--- src/rtl/led_strip_driver_pkg.sv ---
// led_strip_driver_pkg: shared serial LED timing defaults (50 MHz clock) and driver state type.
package led_strip_driver_pkg;
  localparam int T_BIT_50M = 63;
  localparam int T0H_50M = 20;
  localparam int T1H_50M = 40;
  localparam int T_RST_50M = 2500;
  typedef enum logic [1:0] {GAP, LOAD, HIGH, LOW} state_t;
endpackage

--- src/rtl/led_strip_driver_bit_timer.sv ---
// led_bit_timer: times the high and low phases of one serial bit and flags their ends.
module led_bit_timer import led_strip_driver_pkg::*; #(
  parameter int T_BIT = T_BIT_50M,
  parameter int T0H = T0H_50M,
  parameter int T1H = T1H_50M
) (
  input  logic clk,
  input  logic rst_n,
  input  logic run,
  input  logic bit_val,
  output logic high_end,
  output logic bit_end
);
  localparam int W = $clog2(T_BIT);
  logic [W-1:0] cnt;
  always_comb begin
    high_end = run && cnt == W'(bit_val ? T1H - 1 : T0H - 1);
    bit_end = run && cnt == W'(T_BIT - 1);
  end
  always_ff @(posedge clk or negedge rst_n)
    if (!rst_n) cnt <= '0;
    else cnt <= (run && !bit_end) ? cnt + 1'b1 : '0;
endmodule

--- src/rtl/led_strip_driver.sv ---
// led_strip_driver: streams 24-bit GRB colours for a chain of LEDs, one frame per latch gap.
module led_strip_driver import led_strip_driver_pkg::*; #(
  parameter int MAX_POS = 109,
  parameter int T_BIT = T_BIT_50M,
  parameter int T0H = T0H_50M,
  parameter int T1H = T1H_50M,
  parameter int T_RST = T_RST_50M
) (
  input  logic clk,
  input  logic rst_n,
  input  logic enable,
  output logic [$clog2(MAX_POS)-1:0] led_number,
  input  logic [7:0] green_intensity,
  input  logic [7:0] red_intensity,
  input  logic [7:0] blue_intensity,
  output logic data_out,
  output logic frame_done
);
  localparam int LW = $clog2(MAX_POS);
  localparam int GW = $clog2(T_RST);
  state_t state;
  logic [GW-1:0] gap_cnt;
  logic [23:0] shift;
  logic [4:0] bit_idx;
  logic high_end, bit_end;
  led_bit_timer #(.T_BIT(T_BIT), .T0H(T0H), .T1H(T1H)) timer (
    .clk(clk),
    .rst_n(rst_n),
    .run(state == HIGH || state == LOW),
    .bit_val(shift[23]),
    .high_end(high_end),
    .bit_end(bit_end)
  );
  // data_out is registered alongside the state so it is high exactly in HIGH
  always_ff @(posedge clk or negedge rst_n) begin
    if (!rst_n) begin
      state <= GAP;
      gap_cnt <= '0;
      led_number <= '0;
      data_out <= 1'b0;
      frame_done <= 1'b0;
      shift <= '0;
      bit_idx <= '0;
    end else begin
      frame_done <= 1'b0;
      case (state)
        GAP: begin
          gap_cnt <= gap_cnt == GW'(T_RST - 1) ? '0 : gap_cnt + 1'b1;
          if (gap_cnt == GW'(T_RST - 1) && enable) state <= LOAD;
        end
        LOAD: begin
          shift <= {green_intensity, red_intensity, blue_intensity};
          bit_idx <= 5'd23;
          data_out <= 1'b1;
          state <= HIGH;
        end
        HIGH: if (high_end) begin
          data_out <= 1'b0;
          state <= LOW;
        end
        LOW: if (bit_end) begin
          if (bit_idx != '0) begin
            shift <= {shift[22:0], 1'b0};
            bit_idx <= bit_idx - 1'b1;
            data_out <= 1'b1;
            state <= HIGH;
          end else if (led_number == LW'(MAX_POS - 1)) begin
            led_number <= '0;
            frame_done <= 1'b1;
            state <= GAP;
          end else begin
            led_number <= led_number + 1'b1;
            state <= LOAD;
          end
        end
        default: state <= GAP;
      endcase
    end
  end
endmodule

--- config.mk ---
export PLATFORM = asap7
export DESIGN_NAME = led_strip_driver
export DESIGN_NICKNAME = d
export VERILOG_FILES = /design/src/rtl/led_strip_driver_pkg.sv /design/src/rtl/led_strip_driver_bit_timer.sv /design/src/rtl/led_strip_driver.sv
export SDC_FILE = /design/constraint.sdc
export NUM_CORES = 1
export LEC_CHECK = 0
export BUFFER_PORTS_ARGS = -buffer_cell BUFx2_ASAP7_75t_R
export CORE_MARGIN = 1.5
export CORE_UTILIZATION = 30
export CORNER = TC
export CTS_BUF_LIST = BUFx16f_ASAP7_75t_R
export CTS_CLUSTER_DIAMETER = 25
export CTS_CLUSTER_SIZE = 25
export DETAILED_ROUTE_END_ITERATION = 8
export GPL_TIMING_DRIVEN = 0
export PLACE_DENSITY = 0.48
export REMOVE_ABC_BUFFERS = 1
export SLEW_MARGIN = 40
export SYNTH_ARGS = -nofsm -noshare
export SYNTH_HDL_FRONTEND = slang
export SYNTH_HIERARCHICAL = 1
export SYNTH_MINIMUM_KEEP_SIZE = 0
export SYNTH_SLANG_ARGS = --single-unit
--- constraint.sdc ---
# times in ps, capacitances in fF
create_clock -name clk -period 421 [get_ports clk]
set_input_delay 42.1 -clock clk [delete_from_list [all_inputs] [get_ports clk]]
set_output_delay 42.1 -clock clk [all_outputs]
set_load 1 [all_outputs]
==> flow_summary_export.csv, run 1 <==
group,metric,value,unit
grt,grt_remaining_overflow,0,
place,port-buffer-count,35,
yosys,postSynth.asyncResetShare,100,%
critical_path,timing.rr.start,"timer/cnt[4]",
finish,layout.cells.non_filler,520,
critical_path,worst-endpoint-required,460,ps
cts,path_clk_slew,10,ps
critical_path,critical-path-max-stage-delay,80,ps
sta,worst_slew_pin_slew,122,ps
power,internal_power,283,uW
critical_path,setup.worst_path.end_class,"flip-flop",
sta,fin_crit,392,ps
cts,clockRootBuffer,"BUFx16f_ASAP7_75t_R",
grt,grt_usage,4.63,%
outcome,status,"finished clean",
yosys,mappedNetlistArea,48.3,sq um
grt,grt_max_degree,59,
power,power_leakage,0.0449,uW
critical_path,crit_type,"flip-flop to flip-flop",
power,peakVddDrop,2.05,mV
cts,clock-sinks,58,
power,combinationalPowerShare,9.7,%
flow_run,timing.max_cap.violations,0,
place,globalplace.congestion,0.512,
detailed_routing,dr_total_vias,3270,
detailed_routing,drt_wl_total,908,um
critical_path,cp_max_fo,28,
die,io-pin-count,36,
die,coreArea,157,sq um
power,power_per_cell_area,6400,nW/um^2
finish,antennaDiodeCount,0,
die,dieArea,246,sq um
yosys,synth_flop_cell,"DFFASRHQNx1_ASAP7_75t_R",
sta,timing_max_transition_violations_final,0,
yosys,synthesis.area_per_instance,0.149,sq um
place,detailedPlacementHpwl,614,um
yosys,ys_warn_count,33,
sta,number_of_endpoints_failing_setup_at_the_final_stage,0,
worst_hold_path,hold_path_class,"input pin to asynchronous set/reset pin",
critical_path,path_cells,"OR4x1 -> INVx1 -> AND4x1 -> INVx1 -> OA21x2 -> NOR2x2 -> AOI21x1",
die,std_cell_rows,46,
grt,first_global_vias,3177,
yosys,netlist.top_cell.by_area,"DFFASRHQNx1_ASAP7_75t_R",
critical_path,end_point_of_the_critical_path,"shift[20]",
cts,clock_latency,49,ps
critical_path,cpMaxStageDelayCell,"DFFASRHQNx1_ASAP7_75t_R",
power,power.share.clock,59.1,%
yosys,synth.top_cell.area_share,45.5,%
critical_path,worstSetupStartpointType,"flip-flop",
detailed_routing,vias_per_cell,6.29,
power,seq_power_share,31.2,%
sta,max_clock_freq,2550,MHz
sta,fin_hold_ws,11.4,ps
die,initial_utilization,30.8,%
place,dp.cells,498,
cts,cts_made_buffers,9,
die,chipHeight,15.7,um
detailed_routing,dr.first_iter.drc_count,101,
finish,flow.area_growth_from_synthesis,23.6,%
sta,hold_viol,0,
sta,rsz0062_at_grt,"no",
critical_path,rrSetupSlack,29,ps
critical_path,crit_path_from,"timer/cnt[4]",
grt,wire_length_of_the_first_global_routing_pass,1470,um
cts,clk_path_buf_depth,2,
critical_path,reg2reg_to,"shift[20]",
cts,tritoncts,"done",
detailed_routing,detail_route.first_pass.iterations,4,
yosys,ys_top_cells_by_area,"DFFASRHQNx1_ASAP7_75t_R (46%), OA21x2_ASAP7_75t_R (6.6%), AOI21x1_ASAP7_75t_R (6.5%)",
detailed_routing,antenna_left,0,
detailed_routing,drc_errors,0,
critical_path,critical_path.most_common_cell,"INVx1_ASAP7_75t_R",
cts,number_of_h_tree_levels,3,
finish,finalNetCount,450,
sta,max-slew-margin-rel,61.9,%
sta,min_period_over_period,93.1,%
die,die_width,15.7,um
yosys,ys_types,36,
yosys,ys_seq_elements,58,
finish,post_route_cells_drive_above_1_share,30.6,%
critical_path,worstPathArrival,431,ps
power,switching_power_summed_over_all_nets,98.6,uW
power,final_power,382,uW
yosys,postSynthCellCount,323,
yosys,synth-seq-area-share,45.5,%
critical_path,worstRegToRegCells,7,
detailed_routing,routed_wire_per_std_cell,1.75,um
sta,fin_skew,6.42,ps
power,power.share.switching,25.8,%
[synth_stat cells (6+ instances only)]
cell type and number:
DFFASRHQNx1_ASAP7_75t_R 58, OA21x2_ASAP7_75t_R 31, NOR2x1_ASAP7_75t_R 30, AO21x1_ASAP7_75t_R 29, AOI21x1_ASAP7_75t_R 27, INVx1_ASAP7_75t_R 26
OR3x1_ASAP7_75t_R 14, OR4x1_ASAP7_75t_R 12, NAND2x1_ASAP7_75t_R 10, BUFx2_ASAP7_75t_R 9, AND2x2_ASAP7_75t_R 7, OAI21x1_ASAP7_75t_R 7
AND3x1_ASAP7_75t_R 6, XOR2x2_ASAP7_75t_R 6
[what timing repair did]
action	4_1_cts	5_1_grt
hold buffers	0	1
endpoints found under the setup margin	26	1
hold endpoints to repair	0	11
setup buffers	0	2
gates cloned	1	0
gates resized for setup	1	0
pin swaps	1	1
[layer usage]
layer	track usage [%]	routed length, um
M5	2.02	33
M3	9.12	445
M7	0	0
M2	9.90	390
M4	1.60	38
M6	0	0
[area by class of cell]
type	count	area [sq um]
Fill cell	811	97.3
Tie cell	58	2.54
Inverter	27	1.20
Multi-Input combinational cell	220	23.3
Sequential cell	58	22.0
Tap cell	92	2.68
Clock buffer	9	2.89
Clock inverter	7	0.394
Timing Repair Buffer	49	4.65
[cell families after synthesis]
family          Yosys count  share of synthesized area [%]
simple gates            105                           21.4
compound gates          104                           23.3
flops                    58                           45.5
buf+inv                  44                           6.25
xor+xnor                 10                           3.32
other cells               2                          0.181
[worst max-delay path, delay by kind of cell, from the launching register on]
| family | cells | cell delay, ps |
|---|---|---|
| flip-flops | 1 | 80 |
| AND/OR/NAND/NOR | 3 | 178 |
| AO/OA/AOI/OAI | 2 | 88 |
| buffers and inverters | 2 | 28 |
[how the worst min path moves through the flow]
stage,start,cells past startpoint,slack (ps),end
after CTS,rst_n,1,29,led_number[4]
after global routing,rst_n,2,11,gap_cnt[0]
after global placement,shift[0],1,57,shift[0]
after floorplan,rst_n,0,21,bit_idx[0]
after detailed placement,shift[0],1,57,shift[0]
final,rst_n,2,11,gap_cnt[0]
[state kept, by name (all words and copies together), names as in the netlist]
| register | flops |
|---|---|
| shift | 24 |
| gap_cnt | 12 |
| led_number | 7 |
| timer/cnt | 6 |
| bit_idx | 5 |
| state | 2 |
| data_out | 1 |
| frame_done | 1 |
[power by group through the flow]
stage / registers, uW / logic (uW) / clock network (uW)
finish: 119 / 37.1 / 226
CTS: 119 / 35.4 / 229
global placement: 123 / 31.7 / 0
global route: 120 / 39.5 / 236
detailed placement: 121 / 35.1 / 0
floorplan: 122 / 21.8 / 0
[layout by cell type, fill, tap and decap left out, drive strengths merged, types with 12 or more instances in the layout]
| cell | Yosys | final |
|---|---|---|
| DFFASRHQN | 58 | 58 |
| TIEHI | 2 | 58 |
| BUF | 17 | 58 |
| INV | 27 | 34 |
| NOR2 | 31 | 32 |
| OA21 | 31 | 31 |
| AO21 | 29 | 29 |
| AOI21 | 27 | 27 |
| OR3 | 14 | 14 |
| OR4 | 12 | 12 |
[per-stage QoR]
stage	util [%]	cell area (sq um)	setup WS, ps	TNS, ps
CTS	37.4	58.8	1.51	0
detailed placement	35.3	55.3	-37.2	-271
finish	38.0	59.7	29.0	0
global route	38.0	59.7	12.1	0
floorplan	-	48.9	-122	-1857
global placement	34.5	54.1	-234	-5291
No activity file was read; power rests on OpenSTA's default activity.
==> inputs of run 2 (changes only) <==
MAX_ROUTING_LAYER = M5   (was unset)
==> run 2 against run 1 <==
Die area is the same. Clock skew shrank 0.83 ps. Register-to-register slack is essentially flat. Combinational power is essentially flat. Fmax grew 0.24%. Power is essentially flat. Cell area is the same. First-iteration DRC count grew 16%. Critical path depth is the same. Via count shrank 1.8%. Flip-flop and latch count is the same. Largest cell class unchanged. Largest power group unchanged.
==> flow_summary_export.csv, run 2 (synthesized netlist as in run 1, its figures left out) <==
group,metric,value,unit
outcome,status,"finished clean",
critical_path,worstRegToRegCells,7,
critical_path,rrSetupSlack,30,ps
sta,max-slew-margin-rel,61.9,%
detailed_routing,dr.first_iter.drc_count,117,
detailed_routing,vias_per_cell,6.18,
die,chipHeight,15.7,um
sta,max_clock_freq,2560,MHz
detailed_routing,wirelength_m2,387,um
sta,number_of_endpoints_failing_setup_at_the_final_stage,0,
finish,layout.cells.most_common_list,"DFFASRHQNx1_ASAP7_75t_R (58), TIEHIx1_ASAP7_75t_R (58), BUFx2_ASAP7_75t_R (35)",
critical_path,setup.worst_path.end_class,"flip-flop",
sta,tns,0,ps
die,coreArea,157,sq um
cts,clk_path_buf_depth,2,
critical_path,top_family_by_delay_on_critical_path,"simple AND/OR/NAND/NOR gates",
critical_path,critical-path-max-stage-delay,80,ps
cts,clock-sinks,58,
grt,grt_remaining_overflow,0,
power,power_leakage,0.0449,uW
sta,min_period_over_period,92.9,%
power,power_per_cell_area,6400,nW/um^2
sta,timing_max_transition_violations_final,0,
grt,first_global_vias,3174,
critical_path,worstPathArrival,430,ps
die,die_width,15.7,um
finish,finalNetCount,450,
sta,minimum_setup_slack_in_the_final_design,29.9,ps
detailed_routing,routed_wire_per_std_cell,1.74,um
critical_path,cpMaxStageDelayCell,"DFFASRHQNx1_ASAP7_75t_R",
grt,wire_length_of_the_first_global_routing_pass,1470,um
place,port-buffer-count,35,
critical_path,crit_type,"flip-flop to flip-flop",
critical_path,worst-endpoint-required,460,ps
power,peakVddDrop,2.05,mV
cts,clock_latency,49,ps
sta,fin_hold_ws,12.3,ps
die,std_cell_rows,46,
detailed_routing,drc_errors,0,
sta,fin_skew,5.59,ps
power,final_power,382,uW
detailed_routing,m4_length,41,um
cts,tritoncts,"done",
flow_run,timing.max_cap.violations,0,
detailed_routing,dr_total_vias,3211,
place,dpl_worst_slack,-37.3,ps
place,globalplace.congestion,0.537,
cts,cts_made_buffers,9,
sta,fin_crit,391,ps
grt,grt_max_degree,59,
die,initial_utilization,30.8,%
critical_path,cp_max_fo,28,
critical_path,critical_path.most_common_cell,"INVx1_ASAP7_75t_R",
detailed_routing,drt_wl_total,904,um
detailed_routing,detail_route.first_pass.iterations,4,
finish,antennaDiodeCount,0,
critical_path,cp_buf_inv_count,2,
grt,grt_usage,6.02,%
critical_path,worstSetupStartpointType,"flip-flop",
critical_path,reg2reg_to,"shift[20]",
cts,clockRootBuffer,"BUFx16f_ASAP7_75t_R",
finish,flip_flop_count_of_the_largest_register_after_layout,24,
finish,flow.area_growth_from_synthesis,23.6,%
place,detailedPlacementHpwl,614,um
die,dieArea,246,sq um
detailed_routing,antenna_left,0,
sta,rsz0062_at_grt,"no",
finish,largest_registers,"shift x24, gap_cnt x12, led_number x7",
finish,post_route_cells_drive_above_1_share,30.6,%
worst_hold_path,hold_path_class,"input pin to asynchronous set/reset pin",
cts,number_of_h_tree_levels,3,
critical_path,timing.rr.start,"timer/cnt[4]",
cts,path_clk_slew,10,ps
critical_path,timing.critical_path.depth,7,
finish,regMostFlops,"shift",
die,io-pin-count,36,
detailed_routing,routed-wl-m3,440,um
sta,hold_viol,0,
sta,worst_slew_pin_slew,122,ps
critical_path,path_cells,"OR4x1 -> INVx1 -> AND4x1 -> INVx1 -> OA21x2 -> NOR2x2 -> AOI21x1",
==> run 2: worst max path at each step <==
stage	from	end	slack, ps
floorplan	state[0]	led_number[6]	-122
global placement	state[0]	led_number[6]	-234
detailed placement	timer/cnt[4]	data_out	-37
CTS	timer/cnt[4]	data_out	1
global route	timer/cnt[4]	shift[3]	13
finish	timer/cnt[4]	shift[20]	30
==> run 2: where the power goes <==
part / total (uW) / internal (uW) / switching, uW / leakage [uW]
clock network: 225 / 150 / 75.6 / 0.00494
registers: 119 / 117 / 2.45 / 0.00966
logic: 37.0 / 16.8 / 20.2 / 0.0303
==> run 2: area by class of cell <==
class | instances | area (sq um)
tap | 92 | 2.68
tie | 58 | 2.54
sequential | 58 | 22.0
clock buffer | 9 | 2.89
fill | 811 | 97.3
multi-input combinational | 220 | 23.3
clock inverter | 7 | 0.394
timing repair buffer | 49 | 4.65
inverter | 27 | 1.20
==> run 2: stage by stage <==
step	util, %	instance area [sq um]	cells
final	38.0	59.7	520
after floorplan	-	48.9	362
after global placement	34.5	54.1	489
after CTS	37.4	58.8	515
after detailed placement	35.3	55.3	498
after global routing	38.0	59.7	520
==> run 2: routing by layer <==
metal  vias to the layer above  track usage, %  share of wire [%]
M7                           -               -                  0
M6                           0               -                  0
M5                           0            2.07                3.9
M4                          35            1.61                4.5
M3                          82            9.08                 49
M2                        1830            9.88                 43
M1                        1264               -                  -
==> run 2: what timing repair did <==
item	CTS	global route
gates cloned	1	0
hold endpoints to repair	0	11
gates resized for setup	1	0
pin swaps	1	1
setup endpoints to repair	26	1
setup buffers	0	2
hold buffers	0	1
==> run 2: worst reg2reg max path, delay by kind of cell (launching register included) <==
family	cells	stage delay, ps
AOI/OAI and AO/OA	2	89
buffers and inverters	2	29
DFF	1	80
and+or+nand+nor	3	183
==> inputs of run 3 (changes only) <==
ABC_AREA = 1   (was unset)
==> run 3 against run 2 <==
Flip-flop and latch count unchanged. Hold slack worse by 0.17 ps. Largest cell class unchanged. Area after synthesis up 10%.
==> flow_summary_export.csv, run 3 <==
group,metric,value,unit
sta,minimum_setup_slack_in_the_final_design,45.7,ps
finish,regMostFlops,"shift",
critical_path,cp_max_fo,26,
critical_path,cpMaxStageDelayCell,"DFFASRHQNx1_ASAP7_75t_R",
die,chipHeight,16.3,um
grt,grt_max_degree,59,
yosys,mappedNetlistArea,53.3,sq um
finish,mostFrequentLayoutCell,"OAI21x1_ASAP7_75t_R",
die,std_cell_rows,48,
detailed_routing,antenna_left,0,
cts,path_clk_slew,9,ps
yosys,synth.top_cells.by_count,"OAI21x1_ASAP7_75t_R (68), DFFASRHQNx1_ASAP7_75t_R (58), NOR2x1_ASAP7_75t_R (55), INVx1_ASAP7_75t_R (51)",
place,detailedPlacementHpwl,645,um
yosys,yosys.cell_count.top_type,"OAI21x1_ASAP7_75t_R",
grt,first_global_vias,3147,
cts,number_of_h_tree_levels,3,
critical_path,cp_buf_inv_count,1,
cts,clk_path_buf_depth,2,
finish,post_route_cells_drive_above_1_share,20.8,%
detailed_routing,vias_per_cell,5.76,
sta,number_of_endpoints_failing_setup_at_the_final_stage,0,
yosys,synth.top_cell.area_share,41.3,%
critical_path,critical_path.most_common_cell,"NOR2x2_ASAP7_75t_R",
detailed_routing,detail_route.first_pass.iterations,2,
detailed_routing,drt_wl_total,934,um
finish,largest_registers,"shift x24, gap_cnt x12, led_number x7",
detailed_routing,wirelength_m2,401,um
place,dp.cells,557,
critical_path,path_cells,"NOR2x2 -> NAND2x1 -> NOR2x2 -> NOR2x2 -> INVx6 -> OAI21x1",
cts,tritoncts,"done",
die,die_width,16.3,um
sta,min_period_over_period,89.2,%
place,dpl_worst_slack,16.6,ps
sta,max_clock_freq,2660,MHz
sta,worst_slew_pin_slew,170,ps
critical_path,critical-path-max-stage-delay,84,ps
power,peakVddDrop,2.13,mV
sta,max-slew-margin-rel,46.8,%
yosys,synthesis.area_per_instance,0.139,sq um
detailed_routing,routed_wire_per_std_cell,1.61,um
finish,layout.cells.most_common_list,"OAI21x1_ASAP7_75t_R (68), DFFASRHQNx1_ASAP7_75t_R (58), TIEHIx1_ASAP7_75t_R (58)",
finish,layout_cell_area_excl_fill,64.3,sq um
yosys,synth-seq-area-share,41.3,%
cts,cts_made_buffers,9,
die,initial_utilization,30.9,%
finish,flip_flop_count_of_the_largest_register_after_layout,24,
cts,clock-sinks,58,
sta,timing_max_transition_violations_final,0,
yosys,synth_flop_cell,"DFFASRHQNx1_ASAP7_75t_R",
outcome,status,"finished clean",
grt,grt_usage,5.80,%
critical_path,worstSetupStartpointType,"flip-flop",
yosys,ys_warn_count,33,
critical_path,worstPathArrival,399,ps
yosys,postSynthCellCount,382,
die,coreArea,172,sq um
grt,wire_length_of_the_first_global_routing_pass,1510,um
place,port-buffer-count,35,
finish,postLayoutCoreUtil,37.4,%
finish,layout.cells.non_filler,581,
yosys,postSynth.asyncResetShare,100,%
critical_path,setup.worst_path.end_class,"flip-flop",
yosys,ys_types,32,
sta,fin_skew,4.81,ps
power,power_per_cell_area,6530,nW/um^2
detailed_routing,routed-wl-m3,439,um
die,dieArea,267,sq um
yosys,ys_seq_elements,58,
detailed_routing,drc_errors,0,
worst_hold_path,hold_path_class,"input pin to asynchronous set/reset pin",
place,place_area,59.8,sq um
detailed_routing,m4_length,65,um
power,power_leakage,0.0499,uW
flow_run,timing.max_cap.violations,0,
place,globalplace.congestion,0.542,
cts,clock_latency,48,ps
sta,rsz0062_at_grt,"no",
finish,finalNetCount,510,
grt,grt_remaining_overflow,0,
yosys,ys_top_cells_by_area,"DFFASRHQNx1_ASAP7_75t_R (41%), OAI21x1_ASAP7_75t_R (15%), NOR2x1_ASAP7_75t_R (9.0%)",
finish,antennaDiodeCount,0,
critical_path,crit_type,"flip-flop to flip-flop",
detailed_routing,dr_total_vias,3347,
yosys,netlist.top_cell.by_area,"DFFASRHQNx1_ASAP7_75t_R",
cts,clockRootBuffer,"BUFx16f_ASAP7_75t_R",
detailed_routing,dr.first_iter.drc_count,70,
critical_path,top_family_by_delay_on_critical_path,"simple AND/OR/NAND/NOR gates",
sta,hold_viol,0,
finish,flow.area_growth_from_synthesis,20.8,%
critical_path,worst-endpoint-required,444,ps
sta,fin_crit,375,ps
die,io-pin-count,36,
-- run 3: cell types whose count changed in the layout (fill, tap and decap cells not counted), sizes merged, moves of 11 or more --
| cell | delta |
|---|---|
| OAI21 | +61 |
| OA21 | -29 |
| AOI21 | -17 |
| NOR2 | +30 |
| NAND2 | +24 |
| OR4 | -12 |
| INV | +25 |
| OR3 | -11 |
-- run 3: metrics by stage --
step / total power [uW] / setup TNS, ps / hold WS [ps]
2_1_floorplan: 180 / -789 / 20.9
3_3_place_gp: 195 / -3000 / 57.5
3_5_place_dp: 201 / 0 / 57.9
4_1_cts: 423 / 0 / 28.1
5_1_grt: 436 / 0 / 12.1
6_report: 420 / 0 / 12.2
-- run 3: path summary, 6_finish.rpt --
path,startpoint,to,slack (ps),depth (start not counted)
max,state[0],shift[5],46,6
min,rst_n,gap_cnt[7],12,2
max reg2reg,state[0],shift[5],46,6
min reg2reg,shift[0],shift[0],57,1
max in group asynchronous,rst_n,shift[19],347,3
min in group clk,blue_intensity[0],shift[0],30,4
-- run 3: per-layer routing --
metal | track usage [%] | share of wire [%] | vias to the layer above
M7 | - | 0 | -
M6 | - | 0 | 0
M5 | 1.71 | 3.0 | 0
M4 | 2.02 | 7.0 | 26
M3 | 8.46 | 47 | 102
M2 | 9.69 | 43 | 1872
M1 | - | - | 1347
-- run 3: final cells by class --
| type | count | area [sq um] |
|---|---|---|
| tap | 96 | 2.80 |
| fill | 828 | 108 |
| inverter | 55 | 2.57 |
| tie | 58 | 2.54 |
| timing repair buffer | 49 | 4.71 |
| clock buffer | 9 | 2.89 |
| multi-input combinational | 252 | 26.7 |
| clock inverter | 4 | 0.204 |
| sequential | 58 | 22.0 |
-- run 3: cell families after synthesis --
family / count (synthesis) / synth area share, %
buf+inv: 71 / 8.73
compound gates: 113 / 23.0
flops: 58 / 41.3
xor+xnor: 11 / 3.34
simple gates: 127 / 23.5
other cells: 2 / 0.164
-- run 3: timing repair --
| action | 4_1_cts | 5_1_grt |
|---|---|---|
| setup buffers | 0 | 7 |
| resized for setup | 0 | 0 |
| hold endpoints to repair | 0 | 8 |
| hold buffers | 0 | 1 |
| endpoints found under the setup margin | 0 | 8 |
-- run 3: power by group --
part           switching [uW]  total (uW)  internal, uW
logic                    47.0        78.9          31.8
registers                4.02         122           118
clock network            71.7         219           148
total                     123         420           297
